## src/rtl/expr_result_fifo_if.sv

```systemverilog
// Result handshake bundle between the arithmetic stage, the FIFO and its consumer.
// The producer/consumer side uses master; the FIFO uses slave.
interface expr_result_fifo_if #(
    parameter int WIDTH = 16
);
    logic                 in_valid;
    logic [2*WIDTH-1:0]   in_data;
    logic                 out_valid;
    logic                 out_ready;
    logic [2*WIDTH-1:0]   out_data;

    modport master (
        output in_valid, in_data, out_ready,
        input  out_valid, out_data
    );

    modport slave (
        input  in_valid, in_data, out_ready,
        output out_valid, out_data
    );
endinterface

```

## src/rtl/expr_result_fifo.sv

```systemverilog
// Result FIFO behind the arithmetic stage; drops pushes when full (no backpressure).
// Define EXPR_FIFO_DROP_CNT_EN to enable the saturating drop_cnt counter.
module expr_result_fifo #(
    parameter int WIDTH = 16,
    parameter int DEPTH = 4
) (
    input  logic                     clk,
    input  logic                     rst_n,
    expr_result_fifo_if.slave        bus,
    output logic [$clog2(DEPTH):0]   count,
    output logic                     full,
    output logic                     empty,
    output logic                     overflow,
    output logic [7:0]               drop_cnt
);
    localparam int DW = 2 * WIDTH;
    localparam int AW = $clog2(DEPTH);
    localparam int CW = AW + 1;
    localparam logic [CW-1:0] DEPTH_C = CW'(DEPTH);

    logic [DW-1:0] mem [DEPTH];
    logic [AW-1:0] wr_ptr;
    logic [AW-1:0] rd_ptr;
    logic          push;
    logic          pop;
    logic          drop;

    assign empty = (count == '0);
    assign full  = (count == DEPTH_C);

    always_comb begin
        pop  = !empty && bus.out_ready;
        push = bus.in_valid && (!full || pop);
        drop = bus.in_valid && full && !pop;
    end

    // Storage is not reset; out_data is masked while empty instead.
    always_ff @(posedge clk) begin
        if (push) begin
            mem[wr_ptr] <= bus.in_data;
        end
    end

    always_ff @(posedge clk or negedge rst_n) begin
        if (!rst_n) begin
            wr_ptr   <= '0;
            rd_ptr   <= '0;
            count    <= '0;
            overflow <= 1'b0;
        end else begin
            if (push) begin
                wr_ptr <= wr_ptr + 1'b1;
            end
            if (pop) begin
                rd_ptr <= rd_ptr + 1'b1;
            end
            case ({push, pop})
                2'b10:   count <= count + 1'b1;
                2'b01:   count <= count - 1'b1;
                default: count <= count;
            endcase
            if (drop) begin
                overflow <= 1'b1;
            end
        end
    end

`ifdef EXPR_FIFO_DROP_CNT_EN
    always_ff @(posedge clk or negedge rst_n) begin
        if (!rst_n) begin
            drop_cnt <= '0;
        end else if (drop && (drop_cnt != 8'hFF)) begin
            drop_cnt <= drop_cnt + 8'd1;
        end
    end
`else
    assign drop_cnt = '0;
`endif

    assign bus.out_valid = !empty;
    assign bus.out_data  = empty ? '0 : mem[rd_ptr];

endmodule

```

## src/flat_wrapper.sv

```systemverilog
// flat-port wrapper written by rule: the top's interface ports become plain ports
module expr_result_fifo_flat 
#(
    parameter int WIDTH = 16,
    parameter int DEPTH = 4
)
  (clk, rst_n, count, full, empty, overflow, drop_cnt, bus_in_valid, bus_in_data, bus_out_ready, bus_out_valid, bus_out_data);
  expr_result_fifo_if #(.WIDTH(WIDTH)) bus_i ();
  input  logic clk;
  input  logic rst_n;
  output logic [$clog2(DEPTH):0] count;
  output logic full;
  output logic empty;
  output logic overflow;
  output logic [7:0] drop_cnt;
  input wire logic [$bits(bus_i.in_valid)-1:0] bus_in_valid;
  input wire logic [$bits(bus_i.in_data)-1:0] bus_in_data;
  input wire logic [$bits(bus_i.out_ready)-1:0] bus_out_ready;
  output wire logic [$bits(bus_i.out_valid)-1:0] bus_out_valid;
  output wire logic [$bits(bus_i.out_data)-1:0] bus_out_data;
  assign bus_i.in_valid = bus_in_valid;
  assign bus_i.in_data = bus_in_data;
  assign bus_i.out_ready = bus_out_ready;
  assign bus_out_valid = bus_i.out_valid;
  assign bus_out_data = bus_i.out_data;
  expr_result_fifo #(.WIDTH(WIDTH), .DEPTH(DEPTH)) u_core (.clk(clk), .rst_n(rst_n), .bus(bus_i), .count(count), .full(full), .empty(empty), .overflow(overflow), .drop_cnt(drop_cnt));
endmodule
```

## config.mk

```make
export PLATFORM = asap7
export DESIGN_NAME = expr_result_fifo_flat
export DESIGN_NICKNAME = d
export VERILOG_FILES = /design/src/rtl/expr_result_fifo_if.sv /design/src/rtl/expr_result_fifo.sv /design/src/flat_wrapper.sv
export SDC_FILE = /design/constraint.sdc
export NUM_CORES = 1
export LEC_CHECK = 0
export ABC_CLOCK_PERIOD_IN_PS = 450
export BUFFER_PORTS_ARGS = -buffer_cell BUFx2_ASAP7_75t_R
export CORE_MARGIN = 1
export CORE_UTILIZATION = 25
export CORNER = WC
export DETAILED_ROUTE_END_ITERATION = 6
export PLACE_DENSITY = 0.41
export SETUP_SLACK_MARGIN = 15.0
export SYNTH_ARGS = -nofsm -noshare
export SYNTH_HDL_FRONTEND = slang
export SYNTH_SLANG_ARGS = --single-unit
```

## constraint.sdc

```tcl
# times in ps, capacitances in fF
create_clock -name clk -period 450 [get_ports clk]
set_input_delay 90 -clock clk [delete_from_list [all_inputs] [get_ports clk]]
set_output_delay 90 -clock clk [all_outputs]
set_load 10 [all_outputs]
```

Yosys cells after proc, flatten, opt, wreduce, memory -nomap -nowiden:

Memory sizes are Yosys's and may differ from the RTL's.
Cells that the tools add are included.

* bits in registers: 8
* bits in latches: 0
* bits in writable memories: 128
* bits in read-only memories: 0
* logic and storage cells: 26
* memories: 1

* add/sub/neg operators: 4
* $mul: 0
* div/mod/pow operators: 0
* order comparisons: 0
* eq/ne operators: 3
* shifts and indexed selects: 0
* mux-type cells: 4
* bitwise logic cells: 0
* reductions and logical operators: 10

Memory list
* u_core.mem: depth 4, width 32, read ports 1, clocked after memory_dff 0, wr ports 1, line expr_result_fifo.sv:21 `logic [DW-1:0] mem [DEPTH];`

Operators by type and width (count)
* $mux 32: 1
* $pmux 3 s2: 1
* $add 2x1->2 const B: 2
* $logic_and 1x1->1: 4
* $add 3x1->3 const B: 1
* $eq 3x3->1 const B: 1
* $logic_not 1->1: 3
* $logic_not 3->1: 1
* $sub 3x1->3 const B: 1
* $eq 2x1->1 const B: 1
* $eq 2x2->1 const B: 1
* $mux 1: 2
* $reduce_bool 2->1: 1
* $logic_or 1x1->1: 1

Longest topological paths before layout:

Gate-level depths: netlist of run 1.

* depth after elaboration: 7
* mapped depth: 7
* mapped depth without buffers: 4

Least setup slack after synthesis of run 1:

Ideal clock, no wire load.

* path type: reg2out
* from: register u_core.count[1]
* to: output empty
* data arrival time: 386.4 ps
* data required time: 360.0 ps
* path slack: -26.4 ps
* cell stages (with the launch flop): 6
* path buffers: 2
* cell sequence: DFFASRHQNx1 BUFx3 AND2x4 NAND2x1 BUFx2 INVx1

* longest elaborated chain between the ends: 1

RTL lines
* from (decl): line expr_result_fifo.sv:10 `output logic [$clog2(DEPTH):0] count,`
* from (signal assigned): line expr_result_fifo.sv:58 `2'b10: count <= count + 1'b1;`
* from (signal assigned): line expr_result_fifo.sv:59 `2'b01: count <= count - 1'b1;`
* from (signal assigned): line expr_result_fifo.sv:60 `default: count <= count;`
* $logic_not 3->1: line expr_result_fifo.sv:28 `assign empty = (count == '0);`
* to (decl): line flat_wrapper.sv:13 `output logic empty;`

Every way passes these cells.

Worst setup path in the final report of run 1:

* from: register u_core.rd_ptr[0]
* to: output bus_out_data[15]

* longest elaborated chain between the ends: 2

RTL lines
* from (decl): line expr_result_fifo.sv:23 `logic [AW-1:0] rd_ptr;`
* from (signal assigned): line expr_result_fifo.sv:55 `rd_ptr <= rd_ptr + 1'b1;`
* $mem_v2 4x32
* $mux 32: line expr_result_fifo.sv:81 `assign bus.out_data = empty ? '0 : mem[rd_ptr];`
* to (decl): line flat_wrapper.sv:20 `output wire logic [$bits(bus_i.out_data)-1:0] bus_out_data;`

Every way passes these cells.

==> run metrics, run 1 <==
P_leak 1465 nW; vias in the first global route 6,063; die area 460.1 sq um; CP Depth 7; largest net degree at the start of global routing 51; Diodes inserted 0; Worst Hold Class in2reg; synthesized cell area 94.58 sq um; crit path buf inv count 4; Final WS setup -102.7 ps; combinational fraction of design power a little under three fifths; Setup Total Neg Slack -3103 ps; worst min-delay path startpoint bus_in_data[6]; crit-path max FO 19; CP Launch Point u_core.rd_ptr[0]$_DFFE_PN0P_; Critical Path Sink Type output port; R2R depth 7; adder-cell area share of the yosys netlist 0%; top-count cell post-synth DFFHQNx1; Avg Inst Size Synth 0.1276 sq um; worst skew pair latency 126 ps; clk sinks 136; synth top area cells DFFHQNx1 (39%), OA21x2 (11%), NAND2x1 (9.3%); post-synthesis simple-gate area fraction 19.76%; most frequent cells after synthesis DFFHQNx1 (128), NAND2x1 (101), OA21x2 (98); complex-gate fraction of the synthesized area a little over a quarter; Switching Power 0.8718 mW; Clock Path Buffers 2; # port buffers 74; violated checks setup timing; Die Span Y approximately 21 um; Final Power 2.254 mW; switching share of power 38.67%; Clock Tree Root BUFx4; area delta synth->final 24.26%; DRC violations left 0; Via density approximately 6.7; WP data required 360 ps; GR Overflow Total 0; H-tree Lvls 4; share of cells above drive strength 1 46.78%; Final nets about 900; CTS buffer count 17; Hold Fails Final Rpt 0; flop2flop setup slack 25 ps; r2r endpoint u_core.mem[1][22]$_DFFE_PP_; FMAX 1809 MHz; RR Startpoint u_core.count[2]$_DFFE_PN0P_; share of flip-flops with an asynchronous set or reset 5.882%; Routed WL per cell 2.349 um; cell area power density 19,180 nW/um^2; die width 21.45 um; largest family of logic cells by synthesized area compound AO/OA/AOI/OAI gates; hpwl dp 1.457 mm; status complete, but fails checks; Via Count 6,785; Hold EP u_core.mem[0][6]$_DFFE_PP_; CTS clk-pin slew, worst paths 24 ps; Final Cycle Share 122.8%; Hold Worst Slack 6.972 ps; actual slew at the worst max-slew pin 121.3 ps; Layout Utilization 31.63%; Initial DRT Pass Iterations 2; part of the power in registers ~27%; slowest stage delay, CP approximately 87 ps; Seq/Total Area, Yosys 42.67%; Initial DRC Count 95; Yosys top cell by area DFFHQNx1; clock share of power 15.7%; Post-synth top flop DFFHQNx1; # rows between 70 and 80; Worst slew margin 62.11%; CP Cell Sequence BUFx6f > BUFx12f > BUFx12f > NAND2x1 > OA211x2 > OA21x2 > BUFx6f; Synth Register Bits 136; Max VDD drop 3693 uV; Synth top area share roughly 39%; crit path time final 552.7 ps; Total GRT Usage 6.320%; data arrival time of the critical path 463 ps; first-pass GRT wire length 3.504 mm; routed wire length between 2 and 2.5 mm; Core Region roughly 370 sq um; clk_skew between 8 and 9 ps; placed instance count 931; Worst Hold Path Cells 2; Synth Instances 741; CP max stage cell DFFASRHQNx1; Final ANT Viol Nets 0; RSZ-0062 raised after global routing yes; # setup viols final 36; Yosys cell types 28; fin. max-slew vios 0; crit path launch type register; Boundary Pins 83; Post-Layout Cell Count 1,012; yosys warns 1; Max-Cap Viols 0; Starting Density 25.45%; XOR/XNOR Fraction of Synth Area less than 1%; cell-internal power 1.381 mW; delay-heaviest family, CP buffers and inverters; Placer Congestion 0.5237; CTS tree built; WS Path Type reg2out
-- sequential cells by signal, indices dropped and copies added (netlist names) --
signal and count:
u_core.wr_ptr 2, u_core.overflow 1, u_core.count 3, u_core.mem 128, u_core.rd_ptr 2
-- cells in the final DEF, fill, tap and decap left out, types with 6 or more instances in the layout --
cell type	n
TIELOx1	8
OA21x2	98
INVx1	70
NOR2x1	35
OR3x1	33
BUFx12f	9
INVx3	6
AND3x1	35
OA211x2	67
BUFx6f	52
DFFASRHQNx1	8
BUFx10	18
NAND2x2	8
DFFHQNx1	128
AO21x1	38
AO21x2	30
TIEHIx1	8
NAND2x1	94
BUFx2	79
BUFx3	13
-- layer usage --
| layer | GRT usage (%) | up-vias | wire length [um] |
|---|---|---|---|
| M3 | 11.49 | 234 | 1042 |
| M5 | 1.429 | 0 | 50 |
| M4 | 2.119 | 60 | 121 |
| M1 | - | 2682 | - |
| M7 | 0 | - | 0 |
| M2 | 15.91 | 3809 | 1162 |
| M6 | 0 | 0 | 0 |
-- cell type report --
class	instances	area, sq um
tie	16	0.6998
clock inverter	5	0.3645
fill	1780	254.1
tap	142	4.141
sequential	136	40.36
inverter	75	3.412
multi-input combinational	455	44.94
timing repair buffer	156	17.35
clock buffer	27	6.269
-- logic make-up (layout without fill, tap and decap cells) --
| logic type | count (synthesis) | after routing |
|---|---|---|
| xor gates and xnor gates | 4 | 4 |
| other | 2 | 16 |
| AOI/OAI and AO/OA | 239 | 239 |
| buffers and inverters | 148 | 263 |
| and+or+nand+nor | 212 | 212 |
| DFF | 136 | 136 |
-- power by group through the flow --
stage / registers [mW] / logic [mW] / clock network (mW)
2_1_floorplan: 0.618 / 0.954 / 0
4_1_cts: 0.617 / 1.28 / 0.361
3_3_place_gp: 0.628 / 1.12 / 0
6_report: 0.618 / 1.28 / 0.354
5_1_grt: 0.625 / 1.34 / 0.372
3_5_place_dp: 0.626 / 1.12 / 0
-- worst max-delay path by stage --
stage                             to  slack, ps
global route        bus_out_data[15]       -126
CTS                 bus_out_data[26]       -108
finish              bus_out_data[15]       -103
detailed placement  bus_out_data[26]         10
floorplan           bus_out_data[10]         21
global placement    bus_out_data[26]         12
-- what timing repair did --
| item | CTS | global route |
|---|---|---|
| setup endpoints to repair | 38 | 98 |
| gates resized for setup | 144 | 15 |
| hold endpoints to repair | 17 | 26 |
| hold buffers | 11 | 20 |
| setup buffers | 7 | 7 |
| cloned | 4 | 0 |
| pin swaps | 20 | 1 |
-- through the flow --
stage | setup slack (ps) | instance area (sq um)
floorplan | 20.63 | 95.28
global placement | 11.75 | 102.1
detailed placement | 10.40 | 102.1
CTS | -108.2 | 114.9
global route | -125.8 | 117.5
finish | -102.7 | 117.5
Power figures use the tool's default switching activity.
==> run 2, diff against run 1 <==
--- a/config.mk
+++ b/config.mk
@@ -5,6 +5,7 @@
 export SDC_FILE = /design/constraint.sdc
 export NUM_CORES = 1
 export LEC_CHECK = 0
+export ABC_AREA = 1
 export ABC_CLOCK_PERIOD_IN_PS = 450
 export BUFFER_PORTS_ARGS = -buffer_cell BUFx2_ASAP7_75t_R
 export CORE_MARGIN = 1
==> run metrics, run 2 <==
CP max stage cell DFFASRHQNx1; commonest non-fill, non-tap cell in the layout OAI21x1; RR Startpoint u_core.count[0]$_DFFE_PN0P_; worst skew pair latency 126 ps; Largest register FFs between 100 and 150; busiest layer in global routing M2; part of the power in registers 27.4%; flop2flop setup slack -66 ps; Core Region 362.3 sq um; CTS tree built; Placer Congestion 0.5151; H-tree Lvls 4; Worst slew margin approximately 70%; WS Path Type reg2out; Final Cycle Share 121.7%; top flop regs u_core.mem x128, u_core.count x3; largest net degree at the start of global routing 29; violated checks setup timing; status complete, but fails checks; # setup viols final 164; crit path time final between 500 and 600 ps; Total GRT Usage between 6 and 7%; hpwl dp 1.484 mm; Final ANT Viol Nets 0; die width ~21 um; # rows 70; delay-heaviest family, CP buffers and inverters; FMAX 1826 MHz; Starting Density between 20% and 30%; Worst Hold Class in2reg; Boundary Pins 83; crit path launch type register; GRT M3 Usage about an eighth; Hold Fails Final Rpt 0; Synth Register Bits 136; CP Cell Sequence BUFx6f > BUFx12f > AO21x1 > AO21x1 > AOI21x1 > BUFx6f; Yosys cell types 22; actual slew at the worst max-slew pin around 94 ps; Worst Hold Path Cells 3; RSZ-0062 raised after global routing yes; top-count cell post-synth OAI21x1; M4 Usage GRT 2.164%; Largest Register u_core.mem; synth top area cells DFFHQNx1 (40%), OAI21x1 (17%), NAND2x1 (12%); share of flip-flops with an asynchronous set or reset 5.882%; Final nets about 900; Final WS setup -97.68 ps; M2 global-route usage 13.50%; yosys warns 1; clk_skew 7.896 ps; Critical Path Sink Type output port; cell-internal power 1.393 mW; Yosys top cell by area DFFHQNx1; DR WL M3 1.295 mm; share of cells above drive strength 1 between 40% and 50%; synthesized cell area 92.55 sq um; Routed M2 length 1.102 mm; most frequent cells in the layout OAI21x1 (132), AO21x1 (129), DFFHQNx1 (128); vias in the first global route between 6,000 and 7,000; Seq/Total Area, Yosys between 40% and 50%; # port buffers 74; area delta synth->final 44.83%; Setup Slack @ Placement approximately 4.2 ps; first-pass GRT wire length 3.388 mm; Post-synth top flop DFFHQNx1; CTS clk-pin slew, worst paths about 24 ps; Avg Inst Size Synth about 0.14 sq um; WP data required 360 ps; slowest stage delay, CP 100 ps; Clock Tree Root BUFx4; Initial DRT Pass Iterations 4; clk sinks 136; clock share of power 12.6%; cell area power density roughly 18,000 nW/um^2; Max-Cap Viols 0; Diodes inserted 0; Routed WL per cell 2.581 um; GR Overflow Total 0; die area approximately 450 sq um; Filler cells between 1,500 and 2,000; fin. max-slew vios 0; P_leak 2004 nW; worst min-delay path startpoint bus_in_data[3]; M4 wire len between 150 and 200 um; Synth top area share 40.33%; Finished Cell Area around 130 sq um; Via density 6.690; Die Span Y about 21 um; Clock Path Buffers 2; Initial DRC Count between 100 and 150; routed wire length 2.612 mm; crit-path max FO 18; Hold EP u_core.mem[0][3]$_DFFE_PP_; Post-Layout Cell Count between 1,000 and 1,500; combinational fraction of design power 60.0%; data arrival time of the critical path 458 ps; crit path buf inv count 3; r2r endpoint u_core.mem[1][19]$_DFFE_PP_; Synth Instances 660; R2R depth 14; placed instance count slightly below 900; Max VDD drop 3767 uV; Switching Power roughly 1.0 mW; switching share of power 41.74%; Via Count 6,770; DRC violations left 0; Layout Utilization 37.00%; placed cell area ~100 sq um; CTS buffer count 17; most frequent cells after synthesis OAI21x1 (132), NAND2x1 (130), AO21x1 (129)
[run 2: cell count changes in the layout (fill, tap and decap cells not counted), sizes merged, moves of 7 or more]
cell   previous run  this run
AND3             35         2
AO21             68       129
AOI21             3        36
BUF             183       249
INV              80        19
NAND2           102       132
NOR2             35         9
OA21             98         0
OA211            67         0
OAI21             0       132
OR3              33         0
XOR2              1         8
[run 2: logic make-up (layout without fill, tap and decap cells)]
| family | Yosys count | after routing | synth area share [%] |
|---|---|---|---|
| AND/OR/NAND/NOR | 147 | 147 | 14.30 |
| buffers and inverters | 70 | 268 | 7.246 |
| other | 2 | 16 | 0.09452 |
| AO/OA/AOI/OAI | 297 | 297 | 33.36 |
| XOR/XNOR | 8 | 8 | 1.386 |
| flip-flops | 136 | 136 | 43.60 |
[run 2: per-stage QoR]
| stage | power [mW] | setup TNS, ps | hold WS [ps] |
|---|---|---|---|
| floorplan | 1.573 | -3956 | 61.75 |
| CTS | 2.217 | -3371 | 0.4551 |
| detailed placement | 1.743 | 0 | 75.06 |
| global route | 2.475 | -10923 | 0.1176 |
| finish | 2.395 | -7869 | 8.354 |
| global placement | 1.734 | 0 | 74.45 |
[run 2: worst max path at each step]
stage	startpoint	endpoint	slack (ps)	cells after the start
global placement	u_core.rd_ptr[1]$_DFFE_PN0P_	bus_out_data[3]	6	6
floorplan	u_core.count[0]$_DFFE_PN0P_	u_core.mem[3][10]$_DFFE_PP_	-38	8
global route	u_core.rd_ptr[1]$_DFFE_PN0P_	bus_out_data[18]	-119	7
finish	u_core.rd_ptr[1]$_DFFE_PN0P_	bus_out_data[3]	-98	6
CTS	u_core.rd_ptr[1]$_DFFE_PN0P_	bus_out_data[18]	-105	6
detailed placement	u_core.count[1]$_DFFE_PN0P_	u_core.mem[0][28]$_DFFE_PP_	4	7
[run 2: power groups by stage]
stage	logic, mW	clock network, mW	registers (mW)
after floorplan	0.917	0	0.656
after global placement	1.07	0	0.666
after detailed placement	1.07	0	0.668
after CTS	1.25	0.308	0.656
after global routing	1.49	0.317	0.666
final	1.44	0.301	0.656
[run 2: cell type report]
class / instances / area, sq um / share of cell area, %
clock buffers: 25 / 4.884 / 3.644
inverters: 12 / 0.7436 / 0.5547
clock inverters: 7 / 0.6269 / 0.4677
multi-input cells: 452 / 51.18 / 38.18
flip-flops and latches: 136 / 40.36 / 30.11
repair buffers: 224 / 31.48 / 23.48
tie cells: 16 / 0.6998 / 0.5221
well taps: 140 / 4.082 / 3.045
[run 2: metal layers]
metal / up-vias / share of wire, %
M2: 3842 / 42
M5: 0 / 2.3
M1: 2603 / -
M3: 268 / 50
M7: - / 0
M4: 57 / 5.9
M6: 0 / 0
[run 2: timing repair]
| action | CTS | global route |
|---|---|---|
| endpoints found under the hold margin | 13 | 11 |
| endpoints found under the setup margin | 50 | 157 |
| gates cloned | 4 | 26 |
| hold buffers | 7 | 4 |
| setup buffers | 9 | 60 |
| resized for setup | 152 | 194 |
| pin swaps | 16 | 15 |
[run 2: tightest hold or removal path, delay by kind of cell]
kind	cells	cell delay, ps
and+or+nand+nor	1	18
AOI/OAI and AO/OA	1	12
buffers and inverters	1	35
==> run 3, diff against run 2 <==
--- a/config.mk
+++ b/config.mk
@@ -8,6 +8,7 @@
 export ABC_AREA = 1
 export ABC_CLOCK_PERIOD_IN_PS = 450
 export BUFFER_PORTS_ARGS = -buffer_cell BUFx2_ASAP7_75t_R
+export CORE_ASPECT_RATIO = 1.5
 export CORE_MARGIN = 1
 export CORE_UTILIZATION = 25
 export CORNER = WC
==> run metrics, run 3 (same netlist as run 2, synthesis figures left out) <==
DR WL M3 between 1 and 1.5 mm; part of the power in registers 27.0%; GR Overflow Total 0; Via density roughly 6.5; cell-internal power around 1.4 mW; area delta synth->final 42.27%; Clock Tree Root BUFx8; top flop regs u_core.mem x128, u_core.count x3; worst min-delay path startpoint bus_in_valid; die area 452.8 sq um; most frequent cells in the layout OAI21x1 (132), AO21x1 (129), DFFHQNx1 (128); Worst Hold Path Cells 2; first-pass GRT wire length about 3.5 mm; # setup viols final 146; RSZ-0062 raised after global routing yes; commonest non-fill, non-tap cell in the layout OAI21x1; Worst Hold Class in2reg; clk sinks 136; WP data required 360 ps; routed wire length approximately 2.5 mm; # port buffers 74; Final Cycle Share 119.1%; r2r endpoint u_core.mem[2][11]$_DFFE_PP_; Total GRT Usage 6.225%; H-tree Lvls 4; # rows 86; Boundary Pins 83; vias in the first global route 6,230; Switching Power slightly below 1 mW; Max-Cap Viols 0; crit path launch type register; Max VDD drop about 6000 uV; Hold Fails Final Rpt 0; P_leak roughly 1900 nW; flop2flop setup slack -38 ps; Routed M2 length ~930 um; violated checks setup timing; Initial DRT Pass Iterations 3; crit-path max FO 24; Largest Register u_core.mem; CTS tree built; Hold EP u_core.overflow$_DFFE_PN0P_; M4 wire len 132 um; DRC violations left 0; Starting Density 25.45%; R2R depth 11; clk_skew 8.904 ps; cell area power density 18,570 nW/um^2; FMAX 1866 MHz; Final Power approximately 2.4 mW; data arrival time of the critical path 446 ps; Final ANT Viol Nets 0; Hold Worst Slack 14.87 ps; Core Region approximately 360 sq um; Diodes inserted 0; actual slew at the worst max-slew pin 112.9 ps; Filler cells 1,696; Die Span Y 25.57 um; WS Path Type reg2out; status complete, but fails checks; Final nets 859; Worst slew margin 64.72%; Initial DRC Count 62; combinational fraction of design power 56.9%; CTS buffer count 17; Largest register FFs around 130; clock share of power 16.2%; crit path time final 535.9 ps; switching share of power roughly two fifths; CTS clk-pin slew, worst paths 18 ps; die width roughly 18 um; Via Count 6,509; Placer Congestion 0.5173; hpwl dp between 1.5 and 2 mm; Clock Path Buffers 2; Routed WL per cell between 2 and 2.5 um; Critical Path Sink Type output port; largest net degree at the start of global routing 27; RR Startpoint u_core.count[1]$_DFFE_PN0P_; fin. max-slew vios 0; worst skew pair latency between 100 and 150 ps; share of cells above drive strength 1 between 30% and 40%; Final WS setup -85.86 ps
-- run 3: cell count changes in the layout (fill, tap and decap cells not counted), sizes merged --
cell  change
BUF      -36
INV       -4
NOR2      +1
-- run 3: area by class of cell --
| class | instances | area [sq um] | share of cell area, % |
|---|---|---|---|
| inverters | 12 | 0.7582 | 0.5758 |
| tie cells | 16 | 0.6998 | 0.5315 |
| repair buffers | 187 | 26.27 | 19.95 |
| clock inverters | 3 | 0.2479 | 0.1882 |
| well taps | 172 | 5.016 | 3.809 |
| flip-flops and latches | 136 | 40.36 | 30.65 |
| clock buffers | 26 | 7.217 | 5.481 |
| multi-input cells | 453 | 51.10 | 38.81 |
-- run 3: metrics by stage --
| step | instances | area (sq um) | utilization [%] | setup TNS, ps | worst slack [ps] |
|---|---|---|---|---|---|
| after floorplan | 674 | 98.46 | - | -3956 | -37.92 |
| after global placement | 910 | 106.7 | 29.34 | -38.43 | -6.469 |
| after detailed placement | 910 | 106.7 | 29.34 | -17.22 | -4.693 |
| after CTS | 968 | 123.1 | 33.87 | -5518 | -86.91 |
| after global routing | 1005 | 131.7 | 36.21 | -6999 | -99.40 |
| final | 1005 | 131.7 | 36.21 | -4220 | -85.86 |
-- run 3: per-layer routing --
layer	track usage, %	part of all wire (%)
M3	13.71	54
M7	0	0
M4	1.973	5.4
M6	0	0
M2	12.37	38
M5	2.046	2.5
-- run 3: worst max-delay path by stage --
stage	cells after the start	from	slack, ps	end
5_1_grt	6	u_core.rd_ptr[1]$_DFFE_PN0P_	-99	bus_out_data[5]
4_1_cts	7	u_core.rd_ptr[0]$_DFFE_PN0P_	-87	bus_out_data[30]
2_1_floorplan	8	u_core.count[0]$_DFFE_PN0P_	-38	u_core.mem[3][10]$_DFFE_PP_
3_3_place_gp	6	u_core.rd_ptr[0]$_DFFE_PN0P_	-6	bus_out_data[18]
3_5_place_dp	6	u_core.rd_ptr[0]$_DFFE_PN0P_	-5	bus_out_data[18]
6_report	6	u_core.rd_ptr[1]$_DFFE_PN0P_	-86	bus_out_data[2]
-- run 3: worst max-delay path, stage by stage, from the launching register on --
cell and delay, ps:
DFFASRHQNx1 91, BUFx6f 43, BUFx12f 33, AO21x1 41
AO21x1 36, AOI21x1 28, BUFx6f 43
-- run 3: repair_timing --
item / in CTS / in global routing
hold buffers: 3 / 0
gates cloned: 8 / 12
endpoints found under the setup margin: 77 / 169
setup buffers: 18 / 30
resized for setup: 188 / 110
pin swaps: 26 / 19
endpoints found under the hold margin: 8 / 0
-- run 3: power by group through the flow --
stage	Sequential [mW]	Clock, mW	Combinational (mW)
final	0.659	0.396	1.39
after global routing	0.669	0.412	1.44
after CTS	0.660	0.401	1.31
after detailed placement	0.671	0	1.09
after global placement	0.670	0	1.08
after floorplan	0.656	0	0.917
